==> src/rtl/nh_lcd_init_pkg.sv <==
`default_nettype none
// ============================================================================
// Module  : nh_lcd_init_pkg
// Brief   : Shared constants, ROM entry types and FSM encoding for the
//           nh_lcd power-up / initialisation sequencer.
// Revision: 1.0 - initial release
// ============================================================================
package nh_lcd_init_pkg;

    localparam logic [1:0] c_type_cmd   = 2'd0;
    localparam logic [1:0] c_type_param = 2'd1;
    localparam logic [1:0] c_type_delay = 2'd2;
    localparam logic [1:0] c_type_end   = 2'd3;

    localparam logic [7:0] c_op_swreset = 8'h01;
    localparam logic [7:0] c_op_slpout  = 8'h11;
    localparam logic [7:0] c_op_colmod  = 8'h3A;
    localparam logic [7:0] c_op_madctl  = 8'h36;
    localparam logic [7:0] c_op_dispon  = 8'h29;
    localparam logic [7:0] c_op_caset   = 8'h2A;
    localparam logic [7:0] c_op_paset   = 8'h2B;
    localparam logic [7:0] c_op_ramwr   = 8'h2C;

    localparam int c_rom_depth = 10;
    localparam int c_rom_aw    = 4;
    localparam int c_win_len   = 10;

    typedef enum logic [3:0] {
        ST_IDLE       = 4'd0,
        ST_RST_ASSERT = 4'd1,
        ST_RST_WAIT   = 4'd2,
        ST_FETCH      = 4'd3,
        ST_DECODE     = 4'd4,
        ST_ISSUE      = 4'd5,
        ST_WAIT_ACK   = 4'd6,
        ST_DELAY      = 4'd7,
        ST_FINAL      = 4'd8,
        ST_DONE       = 4'd9,
`ifdef NH_LCD_INIT_WINDOW_EN
        ST_WINDOW     = 4'd11,
`endif
        ST_ERROR      = 4'd10
    } state_t;

    // Which byte source the current ISSUE/WAIT_ACK handshake belongs to.
    typedef enum logic [1:0] {
        PH_ROM   = 2'd0,
        PH_WIN   = 2'd1,
        PH_FINAL = 2'd2
    } phase_t;

    function automatic logic [7:0] window_byte(input logic [3:0]  idx,
                                               input logic [15:0] w_last,
                                               input logic [15:0] h_last);
        logic [7:0] b;
        case (idx)
            4'd0:    b = c_op_caset;
            4'd3:    b = w_last[15:8];
            4'd4:    b = w_last[7:0];
            4'd5:    b = c_op_paset;
            4'd8:    b = h_last[15:8];
            4'd9:    b = h_last[7:0];
            default: b = 8'h00;
        endcase
        return b;
    endfunction

    function automatic logic window_is_param(input logic [3:0] idx);
        return (idx != 4'd0) && (idx != 4'd5);
    endfunction

endpackage
`default_nettype wire

==> src/rtl/nh_lcd_init_rom.sv <==
`default_nettype none
// ============================================================================
// Module  : nh_lcd_init_rom
// Brief   : Synchronous init-command ROM, one-cycle read latency.
// Revision: 1.0 - initial release
// ============================================================================
module nh_lcd_init_rom
    import nh_lcd_init_pkg::*;
(
    input  logic                clk,
    input  logic [c_rom_aw-1:0] i_addr,
    output logic [9:0]          o_entry
);

    always_ff @(posedge clk) begin
        case (i_addr)
            4'd0:    o_entry <= {c_type_cmd,   c_op_swreset};
            4'd1:    o_entry <= {c_type_delay, 8'd5};
            4'd2:    o_entry <= {c_type_cmd,   c_op_slpout};
            4'd3:    o_entry <= {c_type_delay, 8'd120};
            4'd4:    o_entry <= {c_type_cmd,   c_op_colmod};
            4'd5:    o_entry <= {c_type_param, 8'h55};
            4'd6:    o_entry <= {c_type_cmd,   c_op_madctl};
            4'd7:    o_entry <= {c_type_param, 8'h00};
            4'd8:    o_entry <= {c_type_cmd,   c_op_dispon};
            default: o_entry <= {c_type_end,   8'h00};
        endcase
    end

endmodule
`default_nettype wire

==> src/rtl/nh_lcd_init_sequencer.sv <==
`default_nettype none
// ============================================================================
// Module  : nh_lcd_init_sequencer
// Brief   : Panel reset, ROM-driven init commands and RAMWR hand-off for nh_lcd.
//           Define NH_LCD_INIT_WINDOW_EN to also program the CASET/PASET window.
// Revision: 1.0 - initial release
// ============================================================================
module nh_lcd_init_sequencer
    import nh_lcd_init_pkg::*;
#(
    parameter int CYCLES_PER_MS  = 100000,
    parameter int RESET_PULSE_MS = 10,
    parameter int RESET_WAIT_MS  = 120,
    parameter int CMD_TIMEOUT    = 1024,
    parameter int SCREEN_WIDTH   = 480,
    parameter int SCREEN_HEIGHT  = 272
)(
    input  logic       clk,
    input  logic       rst,
    input  logic       i_start,
    output logic       o_busy,
    output logic       o_done,
    output logic       o_error,
    output logic       o_reset_display,
    output logic       o_chip_select,
    output logic       o_data_command_mode,
    output logic       o_cmd_write_stb,
    output logic       o_cmd_parameter,
    output logic [7:0] o_cmd_data,
    input  logic       i_cmd_finished
);

    localparam int CW = $clog2(CYCLES_PER_MS);
    localparam int TW = $clog2(CMD_TIMEOUT + 1);
    localparam logic [CW-1:0] c_cyc_last    = CW'(CYCLES_PER_MS - 1);
    localparam logic [TW-1:0] c_to_last     = TW'(CMD_TIMEOUT - 1);
    localparam logic [7:0]    c_pulse_ms    = 8'(RESET_PULSE_MS);
    localparam logic [7:0]    c_wait_ms     = 8'(RESET_WAIT_MS);
`ifdef NH_LCD_INIT_WINDOW_EN
    localparam logic [15:0]   c_w_last      = 16'(SCREEN_WIDTH - 1);
    localparam logic [15:0]   c_h_last      = 16'(SCREEN_HEIGHT - 1);
    logic [3:0]               r_win_idx;
`endif

    state_t              r_state;
    phase_t              r_phase;
    logic [c_rom_aw-1:0] r_addr;
    logic [CW-1:0]       r_cyc;
    logic [7:0]          r_ms;
    logic [7:0]          r_ms_target;
    logic [TW-1:0]       r_to;
    logic [9:0]          w_entry;
    logic [1:0]          w_type;
    logic [7:0]          w_data;
    logic                w_ms_tick;
    logic                w_delay_done;

    nh_lcd_init_rom u_rom (
        .clk     (clk),
        .i_addr  (r_addr),
        .o_entry (w_entry)
    );

    assign w_type       = w_entry[9:8];
    assign w_data       = w_entry[7:0];
    assign w_ms_tick    = (r_cyc == c_cyc_last);
    assign w_delay_done = w_ms_tick && (r_ms == (r_ms_target - 8'd1));

    always_ff @(posedge clk or negedge rst) begin
        if (!rst) begin
            r_state             <= ST_IDLE;
            r_phase             <= PH_ROM;
            r_addr              <= '0;
            r_cyc               <= '0;
            r_ms                <= '0;
            r_ms_target         <= '0;
            r_to                <= '0;
`ifdef NH_LCD_INIT_WINDOW_EN
            r_win_idx           <= '0;
`endif
            o_busy              <= 1'b0;
            o_done              <= 1'b0;
            o_error             <= 1'b0;
            o_reset_display     <= 1'b0;
            o_chip_select       <= 1'b0;
            o_data_command_mode <= 1'b0;
            o_cmd_write_stb     <= 1'b0;
            o_cmd_parameter     <= 1'b0;
            o_cmd_data          <= '0;
        end else begin
            // Shared ms timebase; only meaningful in the counting states.
            if (w_ms_tick) begin
                r_cyc <= '0;
                r_ms  <= r_ms + 8'd1;
            end else begin
                r_cyc <= r_cyc + CW'(1);
            end

            case (r_state)
                ST_IDLE, ST_DONE, ST_ERROR: begin
                    if (i_start) begin
                        o_done              <= 1'b0;
                        o_error             <= 1'b0;
                        o_busy              <= 1'b1;
                        o_reset_display     <= 1'b1;
                        o_chip_select       <= 1'b0;
                        o_data_command_mode <= 1'b0;
                        r_addr              <= '0;
                        r_phase             <= PH_ROM;
                        r_cyc               <= '0;
                        r_ms                <= '0;
                        r_ms_target         <= c_pulse_ms;
                        r_state             <= ST_RST_ASSERT;
                    end
                end
                ST_RST_ASSERT: begin
                    if (w_delay_done) begin
                        o_reset_display <= 1'b0;
                        r_cyc           <= '0;
                        r_ms            <= '0;
                        r_ms_target     <= c_wait_ms;
                        r_state         <= ST_RST_WAIT;
                    end
                end
                ST_RST_WAIT: begin
                    if (w_delay_done) begin
                        o_chip_select <= 1'b1;
                        r_state       <= ST_FETCH;
                    end
                end
                ST_FETCH: r_state <= ST_DECODE;
                ST_DECODE: begin
                    case (w_type)
                        c_type_cmd, c_type_param: begin
                            o_cmd_data      <= w_data;
                            o_cmd_parameter <= (w_type == c_type_param);
                            o_cmd_write_stb <= 1'b1;
                            r_state         <= ST_ISSUE;
                        end
                        c_type_delay: begin
                            if (w_data == 8'd0) begin
                                r_addr  <= r_addr + 1'b1;
                                r_state <= ST_FETCH;
                            end else begin
                                r_cyc       <= '0;
                                r_ms        <= '0;
                                r_ms_target <= w_data;
                                r_state     <= ST_DELAY;
                            end
                        end
                        default: begin
`ifdef NH_LCD_INIT_WINDOW_EN
                            r_win_idx <= '0;
                            r_phase   <= PH_WIN;
                            r_state   <= ST_WINDOW;
`else
                            r_state   <= ST_FINAL;
`endif
                        end
                    endcase
                end
                ST_DELAY: begin
                    if (w_delay_done) begin
                        r_addr  <= r_addr + 1'b1;
                        r_state <= ST_FETCH;
                    end
                end
`ifdef NH_LCD_INIT_WINDOW_EN
                ST_WINDOW: begin
                    o_cmd_data      <= window_byte(r_win_idx, c_w_last, c_h_last);
                    o_cmd_parameter <= window_is_param(r_win_idx);
                    o_cmd_write_stb <= 1'b1;
                    r_state         <= ST_ISSUE;
                end
`endif
                ST_FINAL: begin
                    o_cmd_data      <= c_op_ramwr;
                    o_cmd_parameter <= 1'b0;
                    o_cmd_write_stb <= 1'b1;
                    r_phase         <= PH_FINAL;
                    r_state         <= ST_ISSUE;
                end
                ST_ISSUE: begin
                    o_cmd_write_stb <= 1'b0;
                    r_to            <= '0;
                    r_state         <= ST_WAIT_ACK;
                end
                ST_WAIT_ACK: begin
                    // The acknowledge is tested first so it wins a tie with the timeout.
                    if (i_cmd_finished) begin
                        case (r_phase)
                            PH_FINAL: begin
                                o_done              <= 1'b1;
                                o_busy              <= 1'b0;
                                o_data_command_mode <= 1'b1;
                                r_state             <= ST_DONE;
                            end
`ifdef NH_LCD_INIT_WINDOW_EN
                            PH_WIN: begin
                                if (r_win_idx == 4'(c_win_len - 1)) begin
                                    r_state <= ST_FINAL;
                                end else begin
                                    r_win_idx <= r_win_idx + 4'd1;
                                    r_state   <= ST_WINDOW;
                                end
                            end
`endif
                            default: begin
                                r_addr  <= r_addr + 1'b1;
                                r_state <= ST_FETCH;
                            end
                        endcase
                    end else if (r_to == c_to_last) begin
                        o_error             <= 1'b1;
                        o_busy              <= 1'b0;
                        o_chip_select       <= 1'b0;
                        o_data_command_mode <= 1'b0;
                        r_state             <= ST_ERROR;
                    end else begin
                        r_to <= r_to + TW'(1);
                    end
                end
                default: begin
                    o_error             <= 1'b1;
                    o_busy              <= 1'b0;
                    o_chip_select       <= 1'b0;
                    o_data_command_mode <= 1'b0;
                    o_cmd_write_stb     <= 1'b0;
                    r_state             <= ST_ERROR;
                end
            endcase
        end
    end

endmodule
`default_nettype wire

==> config.mk <==
export PLATFORM = ihp-sg13g2
export DESIGN_NAME = nh_lcd_init_sequencer
export DESIGN_NICKNAME = d
export VERILOG_FILES = /design/src/rtl/nh_lcd_init_pkg.sv /design/src/rtl/nh_lcd_init_rom.sv /design/src/rtl/nh_lcd_init_sequencer.sv
export SDC_FILE = /design/constraint.sdc
export NUM_CORES = 1
export LEC_CHECK = 0
export BUFFER_PORTS_ARGS = -buffer_cell sg13g2_buf_2
export CORE_AREA = 20 20 116 166
export DETAILED_ROUTE_END_ITERATION = 16
export DIE_AREA = 0 0 136 186
export PLACE_DENSITY_LB_ADDON = 0.15
export SLEW_MARGIN = 5
export SYNTH_ARGS = -nofsm -noshare
export SYNTH_HDL_FRONTEND = slang
export SYNTH_HIERARCHICAL = 1
export SYNTH_SLANG_ARGS = --single-unit
==> constraint.sdc <==
create_clock -name clk -period 1.65 [get_ports clk]
set_input_delay 0.33 -clock clk [delete_from_list [all_inputs] [get_ports clk]]
set_output_delay 0.33 -clock clk [all_outputs]
set_load 0.02 [all_outputs]
==> ihp-sg13g2_excerpts/config.mk <==
# Some lines of ihp-sg13g2/config.mk
# The design's config.mk overrides what is set with ?=.
export DONT_USE_CELLS += \
sg13g2_lgcp_1 \
sg13g2_sighold \
sg13g2_slgcp_1 \
sg13g2_dfrbp_2
export IO_PLACER_V ?= Metal2
export IO_PLACER_H ?= Metal3
export CORE_MARGIN ?= 17.5
export PLACE_DENSITY ?= 0.65
export MIN_ROUTING_LAYER    ?= Metal2
export MAX_ROUTING_LAYER    ?= Metal5
==> ihp-sg13g2_excerpts/tech.lef <==
# Some lines of ihp-sg13g2/lef/sg13g2_tech.lef
LAYER Metal1
  TYPE ROUTING ;
  DIRECTION HORIZONTAL ;
  PITCH 0.42 ;
  WIDTH 0.16 ;
END Metal1
LAYER Metal2
  TYPE ROUTING ;
  DIRECTION VERTICAL ;
  PITCH 0.48 ;
  WIDTH 0.20 ;
END Metal2
LAYER Metal3
  TYPE ROUTING ;
  DIRECTION HORIZONTAL ;
  PITCH 0.42 ;
  WIDTH 0.20 ;
END Metal3
LAYER Metal4
  TYPE ROUTING ;
  DIRECTION VERTICAL ;
  PITCH 0.48 ;
  WIDTH 0.20 ;
END Metal4
LAYER Metal5
  TYPE ROUTING ;
  DIRECTION HORIZONTAL ;
  PITCH 0.42 ;
  WIDTH 0.20 ;
END Metal5
# Some lines of ihp-sg13g2/lef/sg13g2_stdcell.lef
SITE CoreSite
  CLASS CORE ;
  SIZE 0.48 BY 3.78 ;
END CoreSite
==> ihp-sg13g2_excerpts/setRC.tcl <==
# Some lines of ihp-sg13g2/setRC.tcl
# kohm/um and pF/um, for estimates until the routed wires are extracted.
set_layer_rc -layer Metal2 -resistance 2.53519E-03 -capacitance 1.69121E-04
set_layer_rc -layer Metal3 -resistance 1.54329E-03 -capacitance 1.82832E-04
set_layer_rc -layer Metal4 -resistance 6.31424E-04 -capacitance 1.66454E-04
set_layer_rc -layer Metal5 -resistance 6.84051E-04 -capacitance 8.57431E-05
set_wire_rc -signal -resistance 2.07259E-03 -capacitance 1.73072E-04
set_wire_rc -clock -resistance 2.48603E-03 -capacitance 1.44812E-04
==> ihp-sg13g2_excerpts/cells.lib <==
/* An excerpt, not the whole library; the values are those that the flow read. It holds, for a
   selection of cell families, the type with the most instances after synthesis of run 1. Some cells
   of the worst setup path after layout of run 1 are included. Some of that path's arcs have their
   delay table, with only the index points near the path's slews and loads. Where several tables fit
   an arc's edges, the slowest sets its delay; tables that set no delay on this path are left out.
   Other cells, attributes and tables are omitted. */
/* ihp-sg13g2/lib/sg13g2_stdcell_typ_1p20V_25C.lib */
library (sg13g2_stdcell_typ_1p20V_25C) {
  delay_model : table_lookup;
  capacitive_load_unit (1,pf);
  leakage_power_unit : "1pW";
  time_unit : "1ns";
  voltage_unit : "1V";
  nom_temperature : 25;
  nom_voltage : 1.2;
  operating_conditions (sg13g2_stdcell_typ_1p20V_25C) {
    process : 1;
    temperature : 25;
    voltage : 1.2;
  }
  lu_table_template (TIMING_DELAY_7x7ds1) {
    variable_1 : input_net_transition;
    variable_2 : total_output_net_capacitance;
  }
  cell (sg13g2_a21oi_2) {
    area : 14.5152;
    pin (Y) {
      direction : "output";
      function : "!((A1*A2)+B1)";
      timing () {
        related_pin : "A2";
        timing_sense : negative_unate;
        timing_type : combinational;
        cell_rise (TIMING_DELAY_7x7ds1) {
          index_1 ("0.0186, 0.0966, 0.174");
          index_2 ("0.001, 0.0468, 0.078");
          values ( \
            "0.0509954, 0.185723, 0.276053", \
            "0.0785486, 0.218856, 0.309313", \
            "0.0945351, 0.246691, 0.338073" \
          );
        }
      }
    }
    pin (A1) {
      direction : "input";
      capacitance : 0.00581304;
    }
    pin (A2) {
      direction : "input";
      capacitance : 0.00608028;
    }
    pin (B1) {
      direction : "input";
      capacitance : 0.00564011;
    }
  }
  cell (sg13g2_buf_1) {
    area : 7.2576;
    pin (X) {
      direction : "output";
      function : "A";
      timing () {
        related_pin : "A";
        timing_sense : positive_unate;
        timing_type : combinational;
        cell_rise (TIMING_DELAY_7x7ds1) {
          index_1 ("0.174, 0.3294, 0.6408");
          index_2 ("0.0234, 0.039, 0.0648");
          values ( \
            "0.170779, 0.214343, 0.286279", \
            "0.202704, 0.246186, 0.317797", \
            "0.249008, 0.292117, 0.363637" \
          );
        }
      }
    }
    pin (A) {
      direction : "input";
      capacitance : 0.00226339;
    }
  }
  cell (sg13g2_dfrbpq_1) {
    area : 48.9888;
    cell_leakage_power : 510.516;
    pin (Q) {
      direction : "output";
      function : "IQ";
      timing () {
        related_pin : "CLK";
        timing_sense : non_unate;
        timing_type : rising_edge;
        cell_fall (TIMING_DELAY_7x7ds1) {
          index_1 ("0.0186, 0.0966");
          index_2 ("0.001, 0.0234, 0.039");
          values ( \
            "0.154285, 0.209118, 0.243731", \
            "0.191894, 0.246853, 0.281603" \
          );
        }
      }
    }
    pin (CLK) {
      direction : "input";
      capacitance : 0.00276968;
    }
    pin (D) {
      direction : "input";
      capacitance : 0.00141962;
    }
    pin (RESET_B) {
      direction : "input";
      capacitance : 0.00508666;
    }
    ff (IQ,IQN) {
      clear : "RESET_B'";
      clocked_on : "CLK";
      next_state : "D";
    }
  }
  cell (sg13g2_mux2_1) {
    area : 18.144;
    pin (X) {
      direction : "output";
      function : "(!S*A0)+(S*A1)";
      timing () {
        related_pin : "S";
        timing_sense : negative_unate;
        timing_type : combinational;
        when : "(A0 * !A1)";
        cell_fall (TIMING_DELAY_7x7ds1) {
          index_1 ("0.0186, 0.0966, 0.174");
          index_2 ("0.001, 0.0234, 0.039");
          values ( \
            "0.138607, 0.204684, 0.240811", \
            "0.171992, 0.237997, 0.274246", \
            "0.193266, 0.259153, 0.295551" \
          );
        }
      }
    }
    pin (A0) {
      direction : "input";
      capacitance : 0.00278055;
    }
    pin (A1) {
      direction : "input";
      capacitance : 0.00288461;
    }
    pin (S) {
      direction : "input";
      capacitance : 0.00505031;
    }
  }
  cell (sg13g2_nand2_1) {
    area : 7.2576;
    cell_leakage_power : 81.2456;
    pin (Y) {
      direction : "output";
      function : "!(A*B)";
    }
    pin (A) {
      direction : "input";
      capacitance : 0.00288593;
    }
    pin (B) {
      direction : "input";
      capacitance : 0.00297812;
    }
  }
  cell (sg13g2_nor2_1) {
    area : 7.2576;
    cell_leakage_power : 82.9235;
    pin (Y) {
      direction : "output";
      function : "!(A+B)";
      timing () {
        related_pin : "A";
        timing_sense : negative_unate;
        timing_type : combinational;
        cell_fall (TIMING_DELAY_7x7ds1) {
          index_1 ("0.0186, 0.0966, 0.174, 0.3294");
          index_2 ("0.001, 0.0234");
          values ( \
            "0.025147, 0.0766595", \
            "0.0514367, 0.123247", \
            "0.0665129, 0.158645", \
            "0.0866908, 0.21205" \
          );
        }
      }
    }
    pin (A) {
      direction : "input";
      capacitance : 0.00304068;
    }
    pin (B) {
      direction : "input";
      capacitance : 0.00291906;
    }
  }
  cell (sg13g2_o21ai_1) {
    area : 9.072;
    cell_leakage_power : 126.64;
    pin (Y) {
      direction : "output";
      function : "!((A1+A2)*B1)";
    }
    pin (A1) {
      direction : "input";
      capacitance : 0.00337155;
    }
    pin (A2) {
      direction : "input";
      capacitance : 0.0033406;
    }
    pin (B1) {
      direction : "input";
      capacitance : 0.00320963;
    }
  }
  cell (sg13g2_or4_1) {
    area : 14.5152;
    pin (X) {
      direction : "output";
      function : "(A+B+C+D)";
      timing () {
        related_pin : "A";
        timing_sense : positive_unate;
        timing_type : combinational;
        cell_fall (TIMING_DELAY_7x7ds1) {
          index_1 ("0.0186, 0.0966, 0.174");
          index_2 ("0.001, 0.0234");
          values ( \
            "0.186325, 0.273292", \
            "0.21251, 0.299456", \
            "0.231399, 0.318971" \
          );
        }
      }
      timing () {
        related_pin : "D";
        timing_sense : positive_unate;
        timing_type : combinational;
        cell_fall (TIMING_DELAY_7x7ds1) {
          index_1 ("0.0186, 0.0966, 0.174");
          index_2 ("0.001, 0.0234");
          values ( \
            "0.140717, 0.227439", \
            "0.166576, 0.253652", \
            "0.190548, 0.278023" \
          );
        }
      }
    }
    pin (A) {
      direction : "input";
      capacitance : 0.00258785;
    }
    pin (B) {
      direction : "input";
      capacitance : 0.00249715;
    }
    pin (C) {
      direction : "input";
      capacitance : 0.00246439;
    }
    pin (D) {
      direction : "input";
      capacitance : 0.00238229;
    }
  }
}
======== Word-level counts from Yosys, hierarchy flattened ========
Memories as Yosys holds them, arrays and structs flattened. A register that Yosys moved wholly into a read port is not among the register bits.
Index checks and enable logic that the tools add are counted.
Widths: inputs -> output; s select.
word-level totals
  register bits ........................... 80
  memory bits (read-only) ................. 144
  input port bits ......................... 4
  word-level logic and storage cells ...... 151
  memories ................................ 1
memories
  memory            depth  bits a word  read ports  clocked after memory_dff  wr ports  RTL line               text
  (name not given)  16     9            1           1                         0         nh_lcd_init_rom.sv:16  case (i_addr)
cells by class
  add/subtract/negate cells ............... 5
  eq/ne operators ......................... 33
  mux-type cells .......................... 63
  bitwise operators ....................... 3
  reduce and logical (&&, ||, !) cells .... 29
operator list
  kind                   number
  $mux 17                5
  $mux 8                 10
  $pmux 17 s3            1
  $mux 4                 12
  $pmux 8 s3             2
  $pmux 4 s8             1
  $ne 2x2->1 const B     14
  $mux 11                2
  $pmux 11 s2            1
  $add 17x1->17 const B  1
  $eq 17x17->1 const B   1
  $eq 4x3->1 const B     4
  $pmux 4 s4             1
  $pmux 8 s2             1
  $reduce_and 4->1       4
  $mux 1                 15
  $eq 4x4->1 const B     3
  $pmux 1 s3             4
  $add 11x1->11 const B  1
  $eq 11x10->1 const B   1
  $reduce_and 5->1       2
  $reduce_bool 2->1      5
  $add 8x1->8 const B    1
  $eq 4x2->1 const B     2
  29 further kinds       39

======== Logic depth before layout (Yosys ltp) ========
Gate-level depths: netlist of run 1.
  depth in word-level cells ............... 5
  gate-level depth with buffers ........... 10
  depth with buffers taken out ............ 6

======== Cells and area by module ========
The synthesis of run 1 kept the hierarchy.
by module, submodules not included
  module                 times used  cells an instance  area each (µm²)
  nh_lcd_init_sequencer  1           458                7206.3
  nh_lcd_init_rom        1           41                 791.0

======== Worst setup path before layout of run 1 ========
Ideal clock, no wire load.
  path type ............................... register -> register
  start ................................... register r_cyc[0]
  end ..................................... register r_ms_target[3]
  arrival time ............................ 1372 ps
  data required time ...................... 1528 ps
  setup slack ............................. 156 ps
  stages on the path, launching flop included .. 11
  buffers on the path ..................... 4
  period minus slack after synthesis ...... 1494 ps
  path through ............................ dfrbpq_1 > and4_1 > buf_2 > and2_2 > buf_8 > nand4_1 > or4_1 > buf_4 > a21oi_2 > buf_8 > mux2_1
between the ends
  cells in the longest elaborated chain, start to end .. 4
RTL lines
  item                               RTL line                      text
  from (decl)                        nh_lcd_init_sequencer.sv:48   logic [CW-1:0] r_cyc;
  from (signal assigned)             nh_lcd_init_sequencer.sv:96   r_cyc <= r_cyc + CW'(1);
  $eq 17x17->1                       nh_lcd_init_sequencer.sv:66   assign w_ms_tick = (r_cyc == c_cyc_last);
  $logic_and 1x1->1                  nh_lcd_init_sequencer.sv:67   assign w_delay_done = w_ms_tick && (r_ms == (r_ms_target - 8'd1));
  $ne 2x2->1 (no source line)        -
  $reduce_and 5->1 (no source line)  -
  to (signal assigned)               nh_lcd_init_sequencer.sv:112  r_ms_target <= c_pulse_ms;
  to (signal assigned)               nh_lcd_init_sequencer.sv:121  r_ms_target <= c_wait_ms;
  to (signal assigned)               nh_lcd_init_sequencer.sv:147  r_ms_target <= w_data;
  to (decl)                          nh_lcd_init_sequencer.sv:50   logic [7:0] r_ms_target;
Every way passes these cells.
A chain may end at the register's enable or synchronous reset.

======== Final worst setup path of run 1 ========
  start ................................... register r_ms_target[1]
  end ..................................... register r_ms[2]
between the ends
  cells in the longest elaborated chain, start to end .. 5
RTL lines
  item                  RTL line                      text
  $sub 8x1->8           nh_lcd_init_sequencer.sv:67
  $eq 8x8->1            nh_lcd_init_sequencer.sv:67
  $logic_and 1x1->1     nh_lcd_init_sequencer.sv:67
  $mux 8                nh_lcd_init_sequencer.sv:117  if (w_delay_done) begin
  $pmux 8 s3            nh_lcd_init_sequencer.sv:99   case (r_state)
  to (signal assigned)  nh_lcd_init_sequencer.sv:94   r_ms <= r_ms + 8'd1;
  to (decl)             nh_lcd_init_sequencer.sv:49   logic [7:0] r_ms;
Every way passes these cells.

======== Cells and area after synthesis of run 1, for the excerpt's cell types ========
instances and area
  cell type                      number  area (µm²)
  dfrbpq_1                       78      3821.1
  nor2_1                         53      384.7
  o21ai_1                        36      326.6
  nand2_1                        34      246.8
  mux2_1                         14      254.0
  buf_1                          14      101.6
  or4_1                          3       43.5
  a21oi_2                        1       14.5
  types not in the excerpt (27)  266     2804.5
  all cells                      499     7997.3

======== Cell delays on the worst setup path of the routed design of run 1 ========
Loads are pin plus wire capacitance. Wire resistance can move a delay away from a plain table lookup.
launch
  path type ............................... register -> register
  clock arrival at the launching flip-flop .. 0.2897 ns
arc by arc
  cell type  arc       edges         wire delay to the input (ns)  input transition (ns)  fanout  load (pF)  arc delay (ns)  output arrival (ns)
  dfrbpq_1   CLK -> Q  rise -> fall  0.0000                        0.0273                 5       0.0247     0.2161          0.5058
  or4_1      A -> X    fall -> fall  0.0002                        0.0815                 2       0.0082     0.2353          0.7413
  nor3_1     C -> Y    fall -> rise  0.0001                        0.0567                 1       0.0063     0.1154          0.8567
  mux2_1     S -> X    rise -> fall  0.0001                        0.1180                 1       0.0037     0.1858          1.0425
  or4_1      D -> X    fall -> fall  0.0000                        0.0388                 2       0.0128     0.1929          1.2355
  a21oi_2    A2 -> Y   fall -> rise  0.0002                        0.0727                 8       0.0490     0.2146          1.4502
  buf_1      A -> X    rise -> rise  0.0011                        0.2236                 6       0.0275     0.1922          1.6435
  nor2_1     A -> Y    rise -> fall  0.0002                        0.1189                 1       0.0055     0.0714          1.7152
at the end point
  arrival time ............................ 1.7152 ns
  data required time ...................... 1.8244 ns
  setup slack ............................. 0.1091 ns

==> out/results.tsv, run 1 <==
metric	value	unit
grt_max_degree	17	
routed-wl-metal3	4760	µm
die_w	136	µm
synth_top_area_share	47.8	%
grt_use_total	7.73	%
n_antenna_cell	0	
final_area	9070	µm²
vias	3606	
cp-end-kind	register	
final.setup.tns	0	ns
rows	37	
slew_viol_final	0	
synth_top_cells_by_area	dfrbpq_1 (48%), nor2_1 (4.8%), o21ai_1 (4.1%)	
slowest_delay	0.24	ns
pin_count	20	
tightest_slew	0.326	ns
cp.depth	7	
totalPowerFinal	7.71	mW
start_util	59.9	%
fin_cells	567	
ys_types	35	
grt_pass1_wl	21800	µm
grt_pass1_vias	3574	
slew_headroom	87.0	%
finalCriticalPeriod	1.54	ns
cpMostUsedCell	or4_1	
cts_hold_buf	0	
timing.fmax	0.649	GHz
cts_htree_levels	4	
setup_viol	0	
p_per_area	850	nW/µm²
core_area	13400	µm²
final_cell_mix	dfrbpq_1 (78), nor2_1 (53), buf_1 (46), inv_1 (36), o21ai_1 (36)	
final_nets	571	
overflow	0	
r2r_cells	7	
clk_pin_slew	0.03	ns
run_status	finished, violations left	
drt-pass1-iter-count	4	
clkSinkCount	78	
clockBufferDepth	2	
drt_iter0_drc	185	
cap_violations	0	
antenna_found_initial	0	
avgRoutedWirePerCell	23.7	µm
worstPathArrival	1.72	ns
place.gp.congestion	0.474	
design.die.area	25300	µm²
fin_worst_skew	0.00590	ns
leakage	320	nW
violations	max-fanout violations	
slowest_stage	or4_1	
rsz0062_at_grt	no	
clock_latency	0.30	ns
dieHeight	186	µm
clock-root-buffer	buf_8	
critical_path.startpoint_type	register	
vias_per_cell	6.36	
metal2Wirelength	8230	µm
synth_area	8000	µm²
post-dp-hpwl	10200	µm
metal4_length	439	µm
yosysTopAreaCell	dfrbpq_1	
ys_seq_area_share	47.8	%
route.detailed.drc	0	
cp_cell_sequence	or4_1 -> nor3_1 -> mux2_1 -> or4_1 -> a21oi_2 -> buf_1 -> nor2_1	
place_inst	548	
cts_made_buffers	17	
yosysWarnings	22	
finalCritPeriodShare	93.4	%
placed_cell_area	8270	µm²
dr.max_layer_used	Metal4	
wl	13400	µm
cts_tree	done	
ir_drop	15.4	mV
path_max_fanout	8	
required	1.82	ns
ant_nets	0	
synth_seq_cells	78	
synth_cells	499	
path_class	register to register	
reg2reg_slack	0.11	ns
tap_cells	0	
mostFrequentLayoutCell	dfrbpq_1	
drive_above_1_share	9.35	%
drv_fanout	1	
area_growth	13.4	%
port_buffers	19	
cp.buffers_inverters	1	
hold_violations	0	
critPathTopFamily	simple AND/OR/NAND/NOR gates	
synth.avg_cell_area	16.0	µm²
hp-class	primary input to async pin	
ys.flop_type	dfrbpq_1	
-- state kept, by name (all words and copies together) (netlist names) --
signal,flops
o_busy,1
o_chip_select,1
o_cmd_data,8
o_cmd_parameter,1
o_cmd_write_stb,1
o_data_command_mode,1
o_done,1
o_error,1
o_reset_display,1
r_addr,4
r_cyc,17
r_ms,8
r_ms_target,8
r_phase,1
r_state,4
r_to,11
u_rom/o_entry,9
-- path summary, 6_finish.rpt --
path	startpoint	end
worst max-delay path	r_ms_target[1]	r_ms[2]
worst min-delay path	rst	r_to[9]
worst max register to register	r_ms_target[1]	r_ms[2]
worst min register to register	o_done	o_done
max in group asynchronous	rst	r_ms[4]
min in group clk	o_done	o_done
-- per-layer routing --
layer,up-vias,global-route usage [%]
Metal1,1892,-
Metal2,1638,22.1
Metal3,76,10.2
Metal4,0,0
Metal5,-,0
-- timing repair --
action,CTS,global route
setup buffers,0,0
resized for setup,0,5
setup endpoints to repair,0,9
endpoints found under the hold margin,0,0
-- per-stage QoR --
stage / hold slack [ns] / utilization (%) / worst slack [ns]
2_1_floorplan: 0.253 / - / 0.156
3_3_place_gp: 0.267 / 61.9 / 0.104
3_5_place_dp: 0.272 / 61.9 / 0.0562
4_1_cts: 0.272 / 67.6 / 0.00227
5_1_grt: 0.271 / 67.9 / 0.0191
6_report: 0.279 / 67.9 / 0.109
-- kinds of logic (layout without fill, tap and decap cells) --
group / Yosys count / after routing / share of synthesized area, %
buffers and inverters: 64 / 124 / 6.58
AOI/OAI and AO/OA: 94 / 94 / 12.0
other: 2 / 10 / 0.182
and+or+nand+nor: 215 / 215 / 24.5
xor gates and xnor gates: 32 / 32 / 5.81
DFF: 78 / 78 / 47.8
muxes: 14 / 14 / 3.18
-- synthesized netlist by cell type (all sizes together), types with 5 or more instances --
cell type,number
a221oi,7
xor2,11
xnor2,21
mux2,14
nor4,9
nor2b,14
nand2,35
a22oi,15
nand3b,5
o21ai,36
and3,7
and2,23
buf,30
or2,8
a21oi,26
nand4,11
nor2,53
inv,34
dfrbpq,78
nand3,12
nand2b,15
nor3,16
a21o,10
-- area by class of cell --
class | count | area [µm²]
tie | 10 | 72.6
clock buffer | 17 | 749
inverter | 34 | 185
sequential | 78 | 3820
clock inverter | 2 | 10.9
timing repair buffer | 71 | 566
multi-input combinational | 355 | 3670
fill | 660 | 4290
-- worst reg2reg max path, stage by stage (launching register included) --
cell and delay [ns]:
dfrbpq_1 0.22, or4_1 0.24, nor3_1 0.12, mux2_1 0.19, or4_1 0.19, a21oi_2 0.21
buf_1 0.19, nor2_1 0.07
-- power by group --
part	total [mW]	internal, mW	switching [mW]
Combinational	2.12	0.889	1.23
Sequential	3.55	3.24	0.305
Clock	2.04	1.45	0.592
Note: power is estimated with default switching activity, not from simulation.
==> run 2: changes to the inputs <==
--- a/config.mk
+++ b/config.mk
@@ -7,3 +7,2 @@
 export LEC_CHECK = 0
-export BUFFER_PORTS_ARGS = -buffer_cell sg13g2_buf_2
 export CORE_AREA = 20 20 116 166
@@ -11,3 +10,5 @@
 export DIE_AREA = 0 0 136 186
+export DONT_BUFFER_PORTS = 1
 export PLACE_DENSITY_LB_ADDON = 0.15
+export REMOVE_ABC_BUFFERS = 1
 export SLEW_MARGIN = 5
==> constraint.sdc (replaced) <==
create_clock -name clk -period 1.65 [get_ports clk]
set_input_delay 0.2475 -clock clk [delete_from_list [all_inputs] [get_ports clk]]
set_output_delay 0.2475 -clock clk [all_outputs]
set_load 0.02 [all_outputs]
==> out/results.tsv, run 2 (synthesis results as in run 1) <==
metric	value	unit	change
cp.buffers_inverters	1		unchanged
critical_path.startpoint_type	register		
final.setup.tns	0	ns	unchanged
slew_headroom	86.7	%	-0.30 points
avgRoutedWirePerCell	23.9	µm	+1.1%
overflow	0		unchanged
combPwrFrac	24.8	%	-2.7 points
slew_viol_final	0		unchanged
routed-wl-metal3	4890	µm	+2.7%
hold_violations	0		unchanged
fillers	670		+1.5%
cp-end-kind	register		
wl	12700	µm	-5.7%
start_util	59.9	%	unchanged
clock-root-buffer	buf_8		
dieHeight	186	µm	unchanged
final_cell_mix	dfrbpq_1 (78), nor2_1 (53), inv_1 (36), o21ai_1 (36), nand2_1 (34)		
mostFrequentLayoutCell	dfrbpq_1		
design.die.area	25300	µm²	unchanged
n_antenna_cell	0		unchanged
clkSinkCount	78		unchanged
slowest_stage	or4_1		
ir_drop	9.26	mV	-40%
violations	max-fanout violations		
drt_iter0_drc	238		+29%
ant_nets	0		unchanged
place.gp.congestion	0.495		+4.5%
p_per_area	867	nW/µm²	+2.0%
tap_cells	0		unchanged
cts_hold_buf	0		unchanged
rsz0062_at_grt	no		
final_nets	533		-6.7%
clockBufferDepth	2		unchanged
critPathTopFamily	simple AND/OR/NAND/NOR gates		
core_area	13400	µm²	unchanged
path_max_fanout	8		unchanged
die_w	136	µm	unchanged
worstPathArrival	1.74	ns	+0.02 ns
setup_viol	0		unchanged
swShare	27.2	%	-0.36 points
rows	37		unchanged
finalCriticalPeriod	1.55	ns	+0.0106 ns
reg_top3	r_cyc: 17 flops, r_to: 11 flops, u_rom/o_entry: 9 flops		
drt-pass1-iter-count	4		unchanged
place_inst	510		-6.9%
grt_pass1_vias	3443		-3.7%
grt_max_degree	70		+53
vias_per_cell	6.54		+2.8%
cts_tree	done		
metal4_length	577	µm	+31%
timing.fmax	0.645	GHz	-0.68%
antenna_found_initial	0		unchanged
slowest_delay	0.24	ns	about the same
tightest_slew	0.334	ns	+0.00755 ns
required	1.83	ns	about the same
vias	3459		-4.1%
grt_pass1_wl	20800	µm	-4.3%
cts_htree_levels	4		unchanged
fin_worst_skew	0.0188	ns	+0.0129 ns
path_class	register to register		
cts_setup_buffers	0		unchanged
cp_cell_sequence	or4_1 -> nor3_1 -> mux2_1 -> or4_1 -> a21oi_2 -> buf_1 -> nor2_1		
run_status	finished, violations left		
hp-class	primary input to async pin		
drv_fanout	1		unchanged
leakage	339	nW	+5.9%
p_int	5.51	mW	-1.3%
sequentialPowerShare	48.0	%	+2.0 points
clk_pin_slew	0.03	ns	about the same
area_growth	9.12	%	
finalCritPeriodShare	94.0	%	+0.64 points
largest_reg_flops	17		unchanged
cap_violations	0		unchanged
pin_count	20		unchanged
clock_latency	0.31	ns	about the same
fin_cells	529		-6.7%
cpMostUsedCell	or4_1		
grt_use_total	7.38	%	-0.35 points
metal2Wirelength	7190	µm	-13%
route.detailed.drc	0		unchanged
cts_made_buffers	17		unchanged
power_frac_clock	27.2	%	+0.7 points
post-dp-hpwl	9290	µm	-9.2%
top_register	r_cyc		
drive_above_1_share	5.10	%	-4.2 points
p_switching	2.06	mW	-3.1%
port_buffers	0		-19
run 2: changes by cell type in the layout (fill, tap and decap cells not counted):
cell,change
buf_4,-1
nor4_2,-1
nor3_1,+1
buf_2,-23
buf_1,-14
nor4_1,+1
nor3_2,-1
run 2: power by group through the flow:
stage          Combinational, mW  Clock [mW]  Sequential (mW)
6_report                    1.88        2.06             3.63
5_1_grt                     2.09        2.17             3.68
4_1_cts                     1.87        2.09             3.63
3_5_place_dp                1.86           0             3.65
3_3_place_gp                1.82           0             3.64
2_1_floorplan               1.32           0             3.62
run 2: cell type report:
type / count / area (µm²) / share of cell area (%)
sequential: 78 / 3820 / 43.8
tie: 10 / 72.6 / 0.832
multi-input combinational: 355 / 3650 / 41.8
clock buffer: 17 / 749 / 8.59
clock inverter: 2 / 10.9 / 0.125
inverter: 34 / 185 / 2.12
timing repair buffer: 33 / 241 / 2.77
run 2: final timing paths:
path                                      from              to  slack, ns  cells past startpoint
max in group asynchronous                  rst  r_ms_target[0]       1.54                      0
min in group clk                i_cmd_finished          o_done       0.13                      2
worst max-delay path            r_ms_target[1]         r_ms[6]        0.1                      7
worst min-delay path                       rst       r_addr[1]       0.05                      0
worst min register to register        r_to[10]        r_to[10]       0.29                      2
worst max register to register  r_ms_target[1]         r_ms[6]        0.1                      7
run 2: worst register-to-register path, delay by kind of cell (launching register included):
family | cells | stage delay [ns]
and+or+nand+nor | 4 | 0.64
DFF | 1 | 0.22
buffers and inverters | 1 | 0.20
AOI/OAI and AO/OA | 1 | 0.19
muxes | 1 | 0.18
run 2: layer usage:
| metal | GRT usage [%] | share of wire, % |
|---|---|---|
| Metal5 | 0 | 0.063 |
| Metal4 | 0.185 | 4.6 |
| Metal2 | 20.1 | 57 |
| Metal3 | 10.4 | 39 |
run 2: stage by stage:
step	setup slack [ns]	power, mW	utilization (%)	hold WS (ns)	instance area, µm²
3_3_place_gp	0.149	5.46	59.6	0.273	7960
5_1_grt	0.00961	7.94	65.3	0.0512	8730
4_1_cts	0.0873	7.59	65.2	0.0619	8720
3_5_place_dp	0.0903	5.51	59.6	0.284	7960
6_report	0.0985	7.57	65.3	0.0509	8730
2_1_floorplan	0.0653	4.93	-	0.253	7710
run 2: timing repair:
| action | 4_1_cts | 5_1_grt |
|---|---|---|
| resized for setup | 0 | 1 |
| endpoints found under the setup margin | 0 | 2 |
| hold endpoints to repair | 0 | 0 |
